==> src/rtl/pipe_ctrl_pkg.sv <==
// Shared definitions for the pipeline control sequencer and the decode/hazard logic.
package pipe_ctrl_pkg;

    typedef enum logic [1:0] {
        ST_RUN    = 2'd0,
        ST_DRAIN  = 2'd1,
        ST_HALTED = 2'd2
    } state_t;

    localparam logic [3:0] OPC_HLT = 4'hF;

    function automatic logic is_hlt(input logic [3:0] opc);
        return opc == OPC_HLT;
    endfunction

endpackage

==> src/rtl/sat_counter.sv <==
// Event counter that sticks at all-ones instead of wrapping.
module sat_counter #(
    parameter int unsigned W = 16
) (
    input  logic         clk,
    input  logic         rst,
    input  logic         inc,
    output logic [W-1:0] q
);

    always_ff @(posedge clk) begin
        if (rst) begin
            q <= '0;
        end else if (inc && (q != '1)) begin
            q <= q + 1'b1;
        end
    end

endmodule

==> src/rtl/pipe_ctrl.sv <==
// Pipeline control sequencer: stage enables/flushes, halt drain and stall/flush statistics.
module pipe_ctrl
    import pipe_ctrl_pkg::*;
#(
    parameter int unsigned CNT_W = 16
) (
    input  logic             clk,
    input  logic             rst,
    input  logic             hz_stall,
    input  logic             hz_flush,
    input  logic             icache_miss,
    input  logic             dcache_miss,
    input  logic             id_halt,
    output logic             pc_we,
    output logic             ifid_we,
    output logic             idex_we,
    output logic             exmem_we,
    output logic             memwb_we,
    output logic             ifid_flush,
    output logic             idex_flush,
    output logic             halted,
    output logic [CNT_W-1:0] stall_cnt,
    output logic [CNT_W-1:0] flush_cnt
);

    state_t     state;
    logic [1:0] dcnt;
    logic       stall_inc;
    logic       flush_inc;

    always_ff @(posedge clk) begin
        if (rst) begin
            state <= ST_RUN;
            dcnt  <= '0;
        end else begin
            unique case (state)
                ST_RUN: begin
                    if (!dcache_miss && !hz_stall && !hz_flush && id_halt) begin
                        state <= ST_DRAIN;
                        dcnt  <= 2'd2;
                    end
                end
                ST_DRAIN: begin
                    if (!dcache_miss) begin
                        if (dcnt == 2'd0) state <= ST_HALTED;
                        else              dcnt  <= dcnt - 2'd1;
                    end
                end
                default: ;
            endcase
        end
    end

    // Reset forces every control low regardless of state, so the decode is gated by rst first.
    always_comb begin
        pc_we      = 1'b0;
        ifid_we    = 1'b0;
        idex_we    = 1'b0;
        exmem_we   = 1'b0;
        memwb_we   = 1'b0;
        ifid_flush = 1'b0;
        idex_flush = 1'b0;
        halted     = 1'b0;
        stall_inc  = 1'b0;
        flush_inc  = 1'b0;
        if (!rst) begin
            unique case (state)
                ST_RUN: begin
                    if (dcache_miss) begin
                        stall_inc = 1'b1;
                    end else if (hz_stall) begin
                        idex_we    = 1'b1;
                        idex_flush = 1'b1;
                        exmem_we   = 1'b1;
                        memwb_we   = 1'b1;
                        stall_inc  = 1'b1;
                    end else if (hz_flush) begin
                        pc_we      = 1'b1;
                        ifid_we    = 1'b1;
                        idex_we    = 1'b1;
                        exmem_we   = 1'b1;
                        memwb_we   = 1'b1;
                        ifid_flush = 1'b1;
                        flush_inc  = 1'b1;
                    end else if (id_halt || icache_miss) begin
                        ifid_we    = 1'b1;
                        ifid_flush = 1'b1;
                        idex_we    = 1'b1;
                        exmem_we   = 1'b1;
                        memwb_we   = 1'b1;
                        stall_inc  = 1'b1;
                    end else begin
                        pc_we    = 1'b1;
                        ifid_we  = 1'b1;
                        idex_we  = 1'b1;
                        exmem_we = 1'b1;
                        memwb_we = 1'b1;
                    end
                end
                ST_DRAIN: begin
                    if (!dcache_miss) begin
                        ifid_we    = 1'b1;
                        ifid_flush = 1'b1;
                        idex_we    = 1'b1;
                        exmem_we   = 1'b1;
                        memwb_we   = 1'b1;
                    end
                end
                ST_HALTED: halted = 1'b1;
                default: ;
            endcase
        end
    end

    sat_counter #(.W(CNT_W)) u_stall_cnt (
        .clk (clk),
        .rst (rst),
        .inc (stall_inc),
        .q   (stall_cnt)
    );

    sat_counter #(.W(CNT_W)) u_flush_cnt (
        .clk (clk),
        .rst (rst),
        .inc (flush_inc),
        .q   (flush_cnt)
    );

endmodule
==> config.mk <==
export PLATFORM = asap7
export DESIGN_NAME = pipe_ctrl
export DESIGN_NICKNAME = d
export VERILOG_FILES = /design/src/rtl/pipe_ctrl_pkg.sv /design/src/rtl/sat_counter.sv /design/src/rtl/pipe_ctrl.sv
export SDC_FILE = /design/constraint.sdc
export NUM_CORES = 1
export LEC_CHECK = 0
export BUFFER_PORTS_ARGS = -buffer_cell BUFx4_ASAP7_75t_R
export CORE_UTILIZATION = 40
export CORNER = BC
export DETAILED_ROUTE_END_ITERATION = 12
export SLEW_MARGIN = 10
export SYNTH_ARGS = -nofsm -noshare
export SYNTH_HDL_FRONTEND = slang
export SYNTH_SLANG_ARGS = --single-unit
==> constraint.sdc <==
# times in ps, capacitances in fF
create_clock -name clk -period 240 [get_ports clk]
set_input_delay 36 -clock clk [delete_from_list [all_inputs] [get_ports clk]]
set_output_delay 36 -clock clk [all_outputs]
set_load 1 [all_outputs]
=== Yosys cells after proc, flatten, opt, wreduce, memory -nomap -nowiden ===
Index checks and enable logic that the tools add are counted.

* Register bits after elaboration: 36
* Input port bits: 7
* Output and inout bits: 40
* Logic and storage cells: 73

* Add/subtract/negate cells: 3
* Equality and inequality tests: 8
* Muxes and demuxes: 43
* Reduce and logical (&&, ||, !) cells: 15

{| class="wikitable"
|+ Operators with widths
! cell !! count
|-
| $mux 1 || 33
|-
| $add 16x1->16 const B || 2
|-
| $ne 16x16->1 const B || 2
|-
| $mux 2 || 6
|-
| $ne 2x2->1 const B || 4
|-
| $pmux 2 s2 || 2
|-
| $reduce_and 4->1 || 2
|-
| $logic_and 1x1->1 || 5
|-
| $logic_not 2->1 || 2
|-
| $pmux 1 s2 || 2
|-
| $logic_not 1->1 || 3
|-
| $eq 2x1->1 const B || 1
|-
| $eq 2x2->1 const B || 1
|-
| $reduce_bool 2->1 || 1
|-
| $reduce_or 2->1 || 1
|-
| $sub 2x1->2 const B || 1
|-
| $logic_or 1x1->1 || 1
|}

=== Longest topological paths before layout ===
Gate-level depths: netlist (run 1).

* Depth in word-level cells: 8
* Depth in mapped cells: 6

=== By module ===
A second synthesis (run 1) with hierarchy kept.

* Cell total of the unflattened synthesis: 235
* Area total of the unflattened synthesis: 29.437 um2

{| class="wikitable"
|+ By module, submodules not included
! module !! times used !! cells an instance !! area an instance (um2) !! sequential area each (um2)
|-
| sat_counter (u_flush_cnt) || 1 || 97 || 12.014 || 4.666
|-
| sat_counter (u_stall_cnt) || 1 || 95 || 11.999 || 4.666
|-
| pipe_ctrl || 1 || 43 || 5.424 || 1.166
|}

=== Worst setup path after synthesis (run 1) ===
No wires, ideal clock.

* Kind: register to register
* Start: reg u_stall_cnt.q[11]
* End: reg u_stall_cnt.q[5]
* Setup time: 15.2 ps
* Arrival time: 191.4 ps
* Data required time: 224.8 ps
* Slack: 33.4 ps
* Stages on the path, launching flop included: 6
* Path buffers: 0
* Cell sequence: DFFHQNx1 -> OR5x2 -> OR4x2 -> NAND3x2 -> OR3x1 -> AND3x2

* Longest elaborated chain between the ends: 2

{| class="wikitable"
|+ Ends and longest elaborated chain
! what !! RTL line !! text
|-
| start: declaration || sat_counter.sv:8 || <nowiki>output logic [W-1:0] q</nowiki>
|-
| start signal: assignment || sat_counter.sv:15 || <nowiki>q <= q + 1'b1;</nowiki>
|-
| $ne 16x16->1 || sat_counter.sv:14 || <nowiki>end else if (inc && (q != '1)) begin</nowiki>
|-
| $logic_and 1x1->1 || sat_counter.sv:14 ||
|}

Every way passes these cells.
A chain may end at the register's enable or synchronous reset.

=== Worst setup path after layout (run 1) ===
* Start: reg state[0]
* End: out pc_we

* Longest elaborated chain between the ends: 3

{| class="wikitable"
|+ Ends and longest elaborated chain
! what !! RTL line !! text
|-
| start: declaration || pipe_ctrl.sv:26 || <nowiki>state_t state;</nowiki>
|-
| start signal: assignment || pipe_ctrl.sv:33 || <nowiki>state <= ST_RUN;</nowiki>
|-
| start signal: assignment || pipe_ctrl.sv:39 || <nowiki>state <= ST_DRAIN;</nowiki>
|-
| start signal: assignment || pipe_ctrl.sv:45 || <nowiki>if (dcnt == 2'd0) state <= ST_HALTED;</nowiki>
|-
| $logic_not 2->1 || pipe_ctrl.sv:67 || <nowiki>unique case (state)</nowiki>
|-
| $mux 1 || pipe_ctrl.sv:67 ||
|-
| $mux 1 || pipe_ctrl.sv:66 || <nowiki>if (!rst) begin</nowiki>
|-
| end: declaration || pipe_ctrl.sv:14 || <nowiki>output logic pc_we,</nowiki>
|}

Every way passes these cells.

==> impl_metrics.env, run 1 <==
export IMPL_status="finished, final reports clean"
export IMPL_timing_fmax_mhz=4469
export IMPL_grt_m3_usage_pct=13.25
export IMPL_die_width_um=10.64
export IMPL_yosys_most_used_dff="DFFHQNx1"
export IMPL_cts_resized=0
export IMPL_vias_per_cell=6.367
export IMPL_synth_area_leaders="DFFHQNx1 35%, INVx1 5.9%, OAI21x1 4.3%, AND3x1 4.1%, OR3x1 4.1%"
export IMPL_syn_inst=240
export IMPL_wl_per_cell_um=1.683
export IMPL_setup_violations=0
export IMPL_routabilityCongestion=0.5548
export IMPL_fp_dieArea_um2=113.3
export IMPL_powerDensity_mw_per_mm2=11070
export IMPL_max_slew_margin_pct=83.12
export IMPL_grt_total_usage_pct=6.765
export IMPL_finalHoldViolations=0
export IMPL_path_clk_slew_ps=26
export IMPL_grt_max_degree=19
export IMPL_synth_cell_types=34
export IMPL_drt_iter0_drc=52
export IMPL_ys_warn_count=1
export IMPL_final_cell_mix="46 x BUFx4, 40 x INVx1, 36 x DFFHQNx1"
export IMPL_grt_use_m4_pct=2.849
export IMPL_firstDrtPassIters=3
export IMPL_core_um2=71.86
export IMPL_top_usage_layer="M2"
export IMPL_m2_usage_pct=14.48
export IMPL_syn_to_final_growth_pct=25.41
export IMPL_leakagePower_nw=25.11
export IMPL_hold_buffers=0
export IMPL_max_vdd_ir_drop_uv=2890
export IMPL_portBuffers=46
export IMPL_fin_tns_setup_ps=0
export IMPL_grt_pass1_vias=2179
export IMPL_die_h_um=10.64
export IMPL_synth_nets=247
export IMPL_final_antenna_net_count=0
export IMPL_io_pins=47
export IMPL_cts_tree="built"
export IMPL_cts_root_buf="BUFx2"
export IMPL_finalMaxSlewViolations=0
export IMPL_final_common_cell="BUFx4"
export IMPL_drc_errors=0
export IMPL_drv_cap=0
export IMPL_syn_area_um2=29.89
export IMPL_nNetsFinal=304
export IMPL_rows=31
export IMPL_hold_class="in -> reg"
export IMPL_cp_data_arrival_time_ps=188
export IMPL_num_vias=2292
export IMPL_clk_path_buf_depth=2
export IMPL_synth_top_area_share_pct=35.12
export IMPL_avgSynthCellArea_um2=0.1245
export IMPL_period_minus_slack_ps=223.8
export IMPL_clkSinkCount=36
export IMPL_period_share_pct=93.23
export IMPL_clk_latency_ps=39
export IMPL_synth_seq_area_share_pct=35.12
export IMPL_endpoint_kind="output port"
export IMPL_crit_type="reg -> out"
export IMPL_antennaDiodeCount=0
export IMPL_required_ps=204
export IMPL_place_hpwl_um=472.1
export IMPL_cts_htree_levels=2
export IMPL_layout_drive_gt1_share_pct=39.60
export IMPL_start_util_pct=41.59
export IMPL_cts_buffers=5
export IMPL_fill_cells=419
export IMPL_cp_start_kind="flip-flop"
export IMPL_drt_wl_total_um=606
export IMPL_cp_max_fo=7
export IMPL_fin_skew_ps=3.950
export IMPL_ys_ff_latch=36
export IMPL_yosys_area_top_type="DFFHQNx1"
export IMPL_ys_async_sr_fraction_pct=0
export IMPL_worst_pin_slew_ps=54.02
export IMPL_grt_overflow=0
export IMPL_post_route_util_pct=52.16
export IMPL_cts_setup_buffers=0
export IMPL_rsz0062_at_grt="false"
export IMPL_grt_first_pass_wirelength_um=987
-- critical path: stages, from the launching register on --
cell and delay, ps:
DFFHQNx1 41, BUFx3 20, AND3x1 29, OA211x2 39
BUFx4 19
-- cells in the mapped netlist (3+ instances only) --
master	instances
INVx1	40
DFFHQNx1	36
AND3x1	14
OR3x1	14
NOR2x1	12
OA21x2	11
OAI21x1	11
BUFx2	9
OR4x1	9
AO21x1	8
OA211x2	8
AND2x2	7
AOI21x1	7
NAND2x1	6
AND4x1	5
NOR3x1	5
OR5x1	5
AND5x1	4
OR2x2	4
XNOR2x2	4
AND3x2	3
OR4x2	3
-- through the flow --
| step | instances | hold slack [ps] | total power, W | setup WS [ps] | cell area [µm²] |
|---|---|---|---|---|---|
| after floorplan | 240 | 36.17 | 0.0002771 | 33.44 | 29.89 |
| after global placement | 352 | 37.73 | 0.0002935 | 31.10 | 36.81 |
| after detailed placement | 352 | 37.54 | 0.0002935 | 29.91 | 36.81 |
| after global routing | 360 | 31.16 | 0.0004259 | 9.393 | 37.49 |
| final | 360 | 30.97 | 0.0004148 | 16.24 | 37.49 |
| after CTS | 360 | 31.98 | 0.0004164 | 14.28 | 37.49 |
-- worst paths after layout --
path / start / slack, ps / depth (start not counted) / endpoint
worst min-delay path: rst / 31 / 3 / u_stall_cnt.q[15]$_SDFFE_PP0P_
worst min register to register: u_stall_cnt.q[15]$_SDFFE_PP0P_ / 38 / 1 / u_stall_cnt.q[15]$_SDFFE_PP0P_
worst max register to register: u_stall_cnt.q[12]$_SDFFE_PP0P_ / 30 / 5 / u_stall_cnt.q[5]$_SDFFE_PP0P_
worst max-delay path: state[0]$_SDFFE_PP0P_ / 16 / 4 / pc_we
-- state kept, by name (all words and copies together) (netlist names) --
signal,count
u_stall_cnt.q,16
dcnt,2
state,2
u_flush_cnt.q,16
-- per-layer routing --
metal | share of wire, % | routed length [µm]
M7 | 0 | 0
M6 | 0 | 0
M5 | 4.0 | 24
M4 | 7.9 | 48
M3 | 48 | 290
M2 | 40 | 242
-- logic make-up after synthesis --
family	Yosys count	share of synthesized area, %
AO/OA/AOI/OAI	45	16.24
XOR/XNOR	6	3.317
buffers and inverters	51	8.829
flip-flops	36	35.12
AND/OR/NAND/NOR	102	36.49
-- final cells by class --
| type | instances | area (µm²) | area share [%] |
|---|---|---|---|
| multi-input cells | 153 | 16.75 | 44.69 |
| flip-flops and latches | 36 | 10.50 | 28.00 |
| clock buffers | 7 | 0.5978 | 1.595 |
| well taps | 62 | 1.808 | 4.823 |
| clock inverters | 1 | 0.07290 | 0.1945 |
| repair buffers | 61 | 6.007 | 16.02 |
| inverters | 40 | 1.750 | 4.667 |
-- power breakdown --
group	leakage [nW]	switching [W]	total [W]	internal, W
combinational	18.7	0.0000269	0.0000513	0.0000243
sequential	5.93	0.00000373	0.000233	0.000229
clock	0.440	0.0000802	0.000131	0.0000504
(Power assumes the default switching activity.)
==> inputs of run 2 (changes only) <==
Clock period 240 ps to 263 ps, I/O delays scaled along.
==> run 2 against run 1 <==
Combinational power decreased by 12%; hold slack better by 3.6 ps; non-clock buffer count shrank 11; power is 0.28% higher; sequential power shrank 8.6%; critical path type unchanged; largest power group unchanged.
==> impl_metrics.env, run 2 (synthesis gave the netlist of run 1 again) <==
export IMPL_status="finished, final reports clean"
export IMPL_final_cell_mix="46 x BUFx4, 40 x INVx1, 36 x DFFHQNx1"
export IMPL_seqPwrFrac_pct=51.2
export IMPL_cts_tree="built"
export IMPL_cp_max_fo=8
export IMPL_p_clk_share_pct=37.9
export IMPL_routabilityCongestion=0.5363
export IMPL_wl_per_cell_um=1.630
export IMPL_cts_root_buf="BUFx2"
export IMPL_endpoint_kind="output port"
export IMPL_cts_setup_buffers=0
export IMPL_timing_fmax_mhz=4341
export IMPL_syn_to_final_growth_pct=23.12
export IMPL_drc_errors=0
export IMPL_drt_wl_total_um=569
export IMPL_grt_total_usage_pct=6.404
export IMPL_worst_pin_slew_ps=54.96
export IMPL_period_share_pct=87.58
export IMPL_post_route_util_pct=51.21
export IMPL_powerDensity_mw_per_mm2=11300
export IMPL_leakagePower_nw=23.73
export IMPL_grt_pass1_vias=2086
export IMPL_period_minus_slack_ps=230.3
export IMPL_cts_buffers=5
export IMPL_portBuffers=46
export IMPL_crit_type="reg -> out"
export IMPL_io_pins=47
export IMPL_fp_dieArea_um2=113.3
export IMPL_drv_cap=0
export IMPL_grt_max_degree=21
export IMPL_start_util_pct=41.59
export IMPL_path_clk_slew_ps=26
export IMPL_max_slew_margin_pct=82.82
export IMPL_firstDrtPassIters=4
export IMPL_layout_drive_gt1_share_pct=37.28
export IMPL_drt_iter0_drc=37
export IMPL_power_switching_w=0.00009908
export IMPL_antennaDiodeCount=0
export IMPL_die_h_um=10.64
export IMPL_vias_per_cell=6.367
export IMPL_nNetsFinal=293
export IMPL_final_common_cell="BUFx4"
export IMPL_required_ps=224
export IMPL_swShare_pct=23.82
export IMPL_cp_data_arrival_time_ps=191
export IMPL_largestRegisters="u_flush_cnt.q: 16 flops, u_stall_cnt.q: 16 flops"
export IMPL_cts_resized=0
export IMPL_grt_first_pass_wirelength_um=932
export IMPL_cts_htree_levels=2
export IMPL_setup_violations=0
export IMPL_rsz0062_at_grt="false"
export IMPL_fin_skew_ps=3.478
export IMPL_core_um2=71.86
export IMPL_hold_class="in -> reg"
export IMPL_final_antenna_net_count=0
export IMPL_hold_buffers=0
export IMPL_rows=31
export IMPL_num_vias=2222
export IMPL_clkSinkCount=36
export IMPL_clk_path_buf_depth=2
export IMPL_finalHoldViolations=0
export IMPL_grt_overflow=0
export IMPL_max_vdd_ir_drop_uv=2536
export IMPL_power_frac_comb_pct=10.9
export IMPL_finalMaxSlewViolations=0
export IMPL_fin_tns_setup_ps=0
export IMPL_place_hpwl_um=448.2
export IMPL_clk_latency_ps=39
export IMPL_p_int_w=0.0003168
export IMPL_cp_start_kind="flip-flop"
export IMPL_die_width_um=10.64
## run 2: path summary, 6_finish.rpt
check,from,end,slack [ps],cells after the start
max,state[0]$_SDFFE_PP0P_,pc_we,33,3
min reg2reg,u_stall_cnt.q[15]$_SDFFE_PP0P_,u_stall_cnt.q[15]$_SDFFE_PP0P_,38,1
min,rst,u_stall_cnt.q[15]$_SDFFE_PP0P_,35,3
max reg2reg,u_stall_cnt.q[10]$_SDFFE_PP0P_,u_stall_cnt.q[5]$_SDFFE_PP0P_,47,5
## run 2: power by group through the flow
stage	Sequential, W	Clock [W]	Combinational [W]
CTS	0.000213	0.000159	0.0000456
floorplan	0.000221	0	0.0000318
finish	0.000213	0.000158	0.0000452
global placement	0.000222	0	0.0000455
detailed placement	0.000222	0	0.0000455
global route	0.000214	0.000165	0.0000472
## run 2: layout make-up
type                    instances  area, µm²
fillers                       397      35.06
multi-input cells             153      16.75
flip-flops and latches         36      10.50
repair buffers                 50      5.045
well taps                      62      1.808
inverters                      40      1.750
clock buffers                   8     0.9477
## run 2: metal layers
| layer | up-vias | routed length, µm | track usage [%] |
|---|---|---|---|
| M1 | 918 | - | - |
| M2 | 1172 | 219 | 13.51 |
| M3 | 105 | 275 | 12.61 |
| M4 | 27 | 51 | 2.741 |
| M5 | 0 | 23 | 2.401 |
| M6 | 0 | 0 | 0 |
| M7 | - | 0 | 0 |
## run 2: through the flow
| step | setup slack (ps) | area (µm²) | power (W) | cells | hold slack [ps] |
|---|---|---|---|---|---|
| 2_1_floorplan | 56.44 | 29.89 | 0.0002529 | 240 | 36.17 |
| 3_3_place_gp | 44.73 | 35.85 | 0.0002672 | 341 | 37.35 |
| 3_5_place_dp | 43.65 | 35.85 | 0.0002672 | 341 | 37.49 |
| 4_1_cts | 32.62 | 36.80 | 0.0004179 | 349 | 33.50 |
| 5_1_grt | 25.59 | 36.80 | 0.0004260 | 349 | 33.43 |
| 6_report | 32.66 | 36.80 | 0.0004159 | 349 | 34.53 |
## run 2: worst max-delay path: stages, from the launching register on
cell and delay, ps:
DFFHQNx1 57, AND3x1 35, OA211x2 40, BUFx4 19
==> inputs of run 3 (changes only) <==
Settings changed: ABC_AREA set to 1.
==> run 3 against run 2 <==
Design area grew 24%; largest cell class unchanged; hold slack lost 13 ps; synthesized area grew 30%; power shrank 5.1%; register-to-register slack lost 3 ps; via count grew 24%; first-iteration DRC count grew 14%; global-route usage is essentially flat; maximum frequency grew 2.9%; critical path depth grew 3; routed wire length grew 23%.
==> impl_metrics.env, run 3 <==
export IMPL_status="finished, final reports clean"
export IMPL_rows=36
export IMPL_antennaDiodeCount=0
export IMPL_max_vdd_ir_drop_uv=2615
export IMPL_crit_type="reg -> out"
export IMPL_grt_max_degree=16
export IMPL_synth_cell_types=23
export IMPL_layout_drive_gt1_share_pct=25.13
export IMPL_synth_seq_area_share_pct=27.09
export IMPL_cts_buffers=5
export IMPL_grt_first_pass_wirelength_um=1177
export IMPL_postPlaceCellArea_um2=44.89
export IMPL_start_util_pct=40.79
export IMPL_syn_inst=342
export IMPL_top_layer="M5"
export IMPL_syn_to_final_growth_pct=17.46
export IMPL_drc_errors=0
export IMPL_num_vias=2757
export IMPL_reg2reg_from="u_flush_cnt.q[0]$_SDFFE_PP0P_"
export IMPL_post_route_util_pct=47.91
export IMPL_finalMaxSlewViolations=0
export IMPL_cp_slowest_cell="DFFHQNx1"
export IMPL_drt_wl_total_um=702
export IMPL_period_minus_slack_ps=223.8
export IMPL_portBuffers=46
export IMPL_final_antenna_net_count=0
export IMPL_drt_iter0_drc=42
export IMPL_cts_htree_levels=2
export IMPL_cp_data_arrival_time_ps=184
export IMPL_clk_path_buf_depth=2
export IMPL_synth_area_leaders="DFFHQNx1 27%, NOR2x1 14%, NAND2x1 11%, AOI21x1 11%, INVx1 5.8%"
export IMPL_dp_cells=454
export IMPL_required_ps=224
export IMPL_place_hpwl_um=561.2
export IMPL_syn_area_um2=38.75
export IMPL_die_width_um=11.84
export IMPL_synth_top_area_share_pct=27.09
export IMPL_setup_violations=0
export IMPL_nNetsFinal=396
export IMPL_synth_nets=349
export IMPL_max_slew_margin_pct=74.64
export IMPL_core_um2=95.00
export IMPL_fill_cells=526
export IMPL_clk_latency_ps=40
export IMPL_cp_start_kind="flip-flop"
export IMPL_cp_max_fo=7
export IMPL_routabilityCongestion=0.5377
export IMPL_r2r_end="u_flush_cnt.q[13]$_SDFFE_PP0P_"
export IMPL_final_common_cell="NOR2x1"
export IMPL_hold_buffers=0
export IMPL_hold_class="in -> reg"
export IMPL_period_share_pct=85.08
export IMPL_largestRegisters="u_flush_cnt.q: 16 flops, u_stall_cnt.q: 16 flops"
export IMPL_fin_area_um2=45.52
export IMPL_r2r_setup_slack_ps=44
export IMPL_yosys_area_top_type="DFFHQNx1"
export IMPL_leakagePower_nw=27.22
export IMPL_cts_tree="built"
export IMPL_grt_pass1_vias=2646
export IMPL_min_from="rst"
export IMPL_ys_async_sr_fraction_pct=0
export IMPL_clkSinkCount=36
export IMPL_ys_warn_count=1
export IMPL_firstDrtPassIters=2
export IMPL_crit_path_max_incr_delay_ps=43
export IMPL_powerDensity_mw_per_mm2=8670
export IMPL_path_clk_slew_ps=24
export IMPL_endpoint_kind="output port"
export IMPL_fin_tns_setup_ps=0
export IMPL_synth_most_common_cell="NOR2x1"
export IMPL_vias_per_cell=5.968
export IMPL_avgSynthCellArea_um2=0.1133
export IMPL_wl_per_cell_um=1.519
export IMPL_yosys_most_used_dff="DFFHQNx1"
export IMPL_drv_cap=0
export IMPL_layout_cells_non_filler=462
export IMPL_wl_m2_um=292
export IMPL_grt_overflow=0
export IMPL_cts_resized=0
export IMPL_hold_path_depth=2
export IMPL_worst_pin_slew_ps=81.15
export IMPL_ff2ff_path_depth=7
export IMPL_die_h_um=11.84
export IMPL_grt_total_usage_pct=6.435
export IMPL_fin_skew_ps=4.095
export IMPL_wl_m3_um=332
export IMPL_ys_ff_latch=36
export IMPL_wl_m4_um=46
export IMPL_crit_path_frequent_cell="OA21x2"
export IMPL_synth_common_cells="63 x NOR2x1, 51 x INVx1, 49 x NAND2x1"
export IMPL_io_pins=47
export IMPL_finalHoldViolations=0
export IMPL_cts_setup_buffers=0
export IMPL_timing_fmax_mhz=4469
export IMPL_hold_path_end="dcnt[0]$_SDFFE_PP0P_"
export IMPL_final_cell_mix="63 x NOR2x1, 51 x INVx1, 49 x NAND2x1"
export IMPL_crit_chain="BUFx3 > NAND2x1 > NOR2x1 > OA21x2 > OA21x2 > BUFx4"
export IMPL_fp_dieArea_um2=140.2
export IMPL_cts_root_buf="BUFx2"
export IMPL_rsz0062_at_grt="false"
run 3: changes by cell type after synthesis, sizes merged, moves of 5 or more:
cell	change
OR4	-12
AND5	-5
OAI21	+7
XNOR2	-6
AO21	+14
OR3	-14
NAND2	+45
INV	+11
OR5	-5
AOI21	+29
OA211	-7
NOR2	+55
AND3	-13
XOR2	+11
run 3: power breakdown:
group | switching [W] | internal (W) | total [W]
sequential | 0.00000435 | 0.000210 | 0.000214
combinational | 0.0000377 | 0.0000272 | 0.0000650
clock | 0.0000713 | 0.0000444 | 0.000116
run 3: worst max path at each step:
stage | cells past startpoint | startpoint | slack, ps | end
after floorplan | 7 | u_flush_cnt.q[1]$_SDFFE_PP0P_ | 78 | u_flush_cnt.q[0]$_SDFFE_PP0P_
after global placement | 7 | u_flush_cnt.q[1]$_SDFFE_PP0P_ | 47 | u_flush_cnt.q[0]$_SDFFE_PP0P_
after detailed placement | 7 | u_flush_cnt.q[1]$_SDFFE_PP0P_ | 47 | u_flush_cnt.q[0]$_SDFFE_PP0P_
after CTS | 6 | state[1]$_SDFFE_PP0P_ | 38 | ifid_flush
after global routing | 6 | state[1]$_SDFFE_PP0P_ | 30 | ifid_flush
final | 6 | state[1]$_SDFFE_PP0P_ | 39 | ifid_flush
run 3: area by class of cell:
cell class | instances | area [µm²] | share of cell area (%)
inverters | 51 | 2.231 | 4.901
multi-input cells | 242 | 24.76 | 54.39
well taps | 72 | 2.100 | 4.612
flip-flops and latches | 36 | 10.50 | 23.06
clock buffers | 8 | 0.6269 | 1.377
repair buffers | 53 | 5.307 | 11.66
run 3: cells by family (layout without fill, tap and decap cells):
| logic type | after synthesis | count (layout) | share of synthesized area, % |
|---|---|---|---|
| DFF | 36 | 36 | 27.09 |
| AOI/OAI and AO/OA | 85 | 85 | 23.63 |
| buffers and inverters | 64 | 112 | 9.029 |
| xor gates and xnor gates | 11 | 11 | 4.552 |
| and+or+nand+nor | 146 | 146 | 35.70 |
run 3: through the flow:
step                setup slack [ps]  power [W]  hold slack (ps)
floorplan                      77.63  0.0002738            38.22
CTS                            37.62  0.0003986            19.87
detailed placement             47.29  0.0002880            39.90
global route                   29.74  0.0004078            20.48
global placement               46.80  0.0002880            39.33
finish                         39.24  0.0003946            21.21
run 3: metal layers:
layer	vias up	GRT usage [%]
M6	0	0
M2	1456	14.77
M4	36	1.919
M5	0	2.018
M1	1162	-
M3	103	12.69
M7	-	0
run 3: critical path: cells and delay by family (launching register included):
family,cells,cell delay [ps]
flops,1,43
buf+inv,2,40
simple gates,2,31
compound gates,2,30
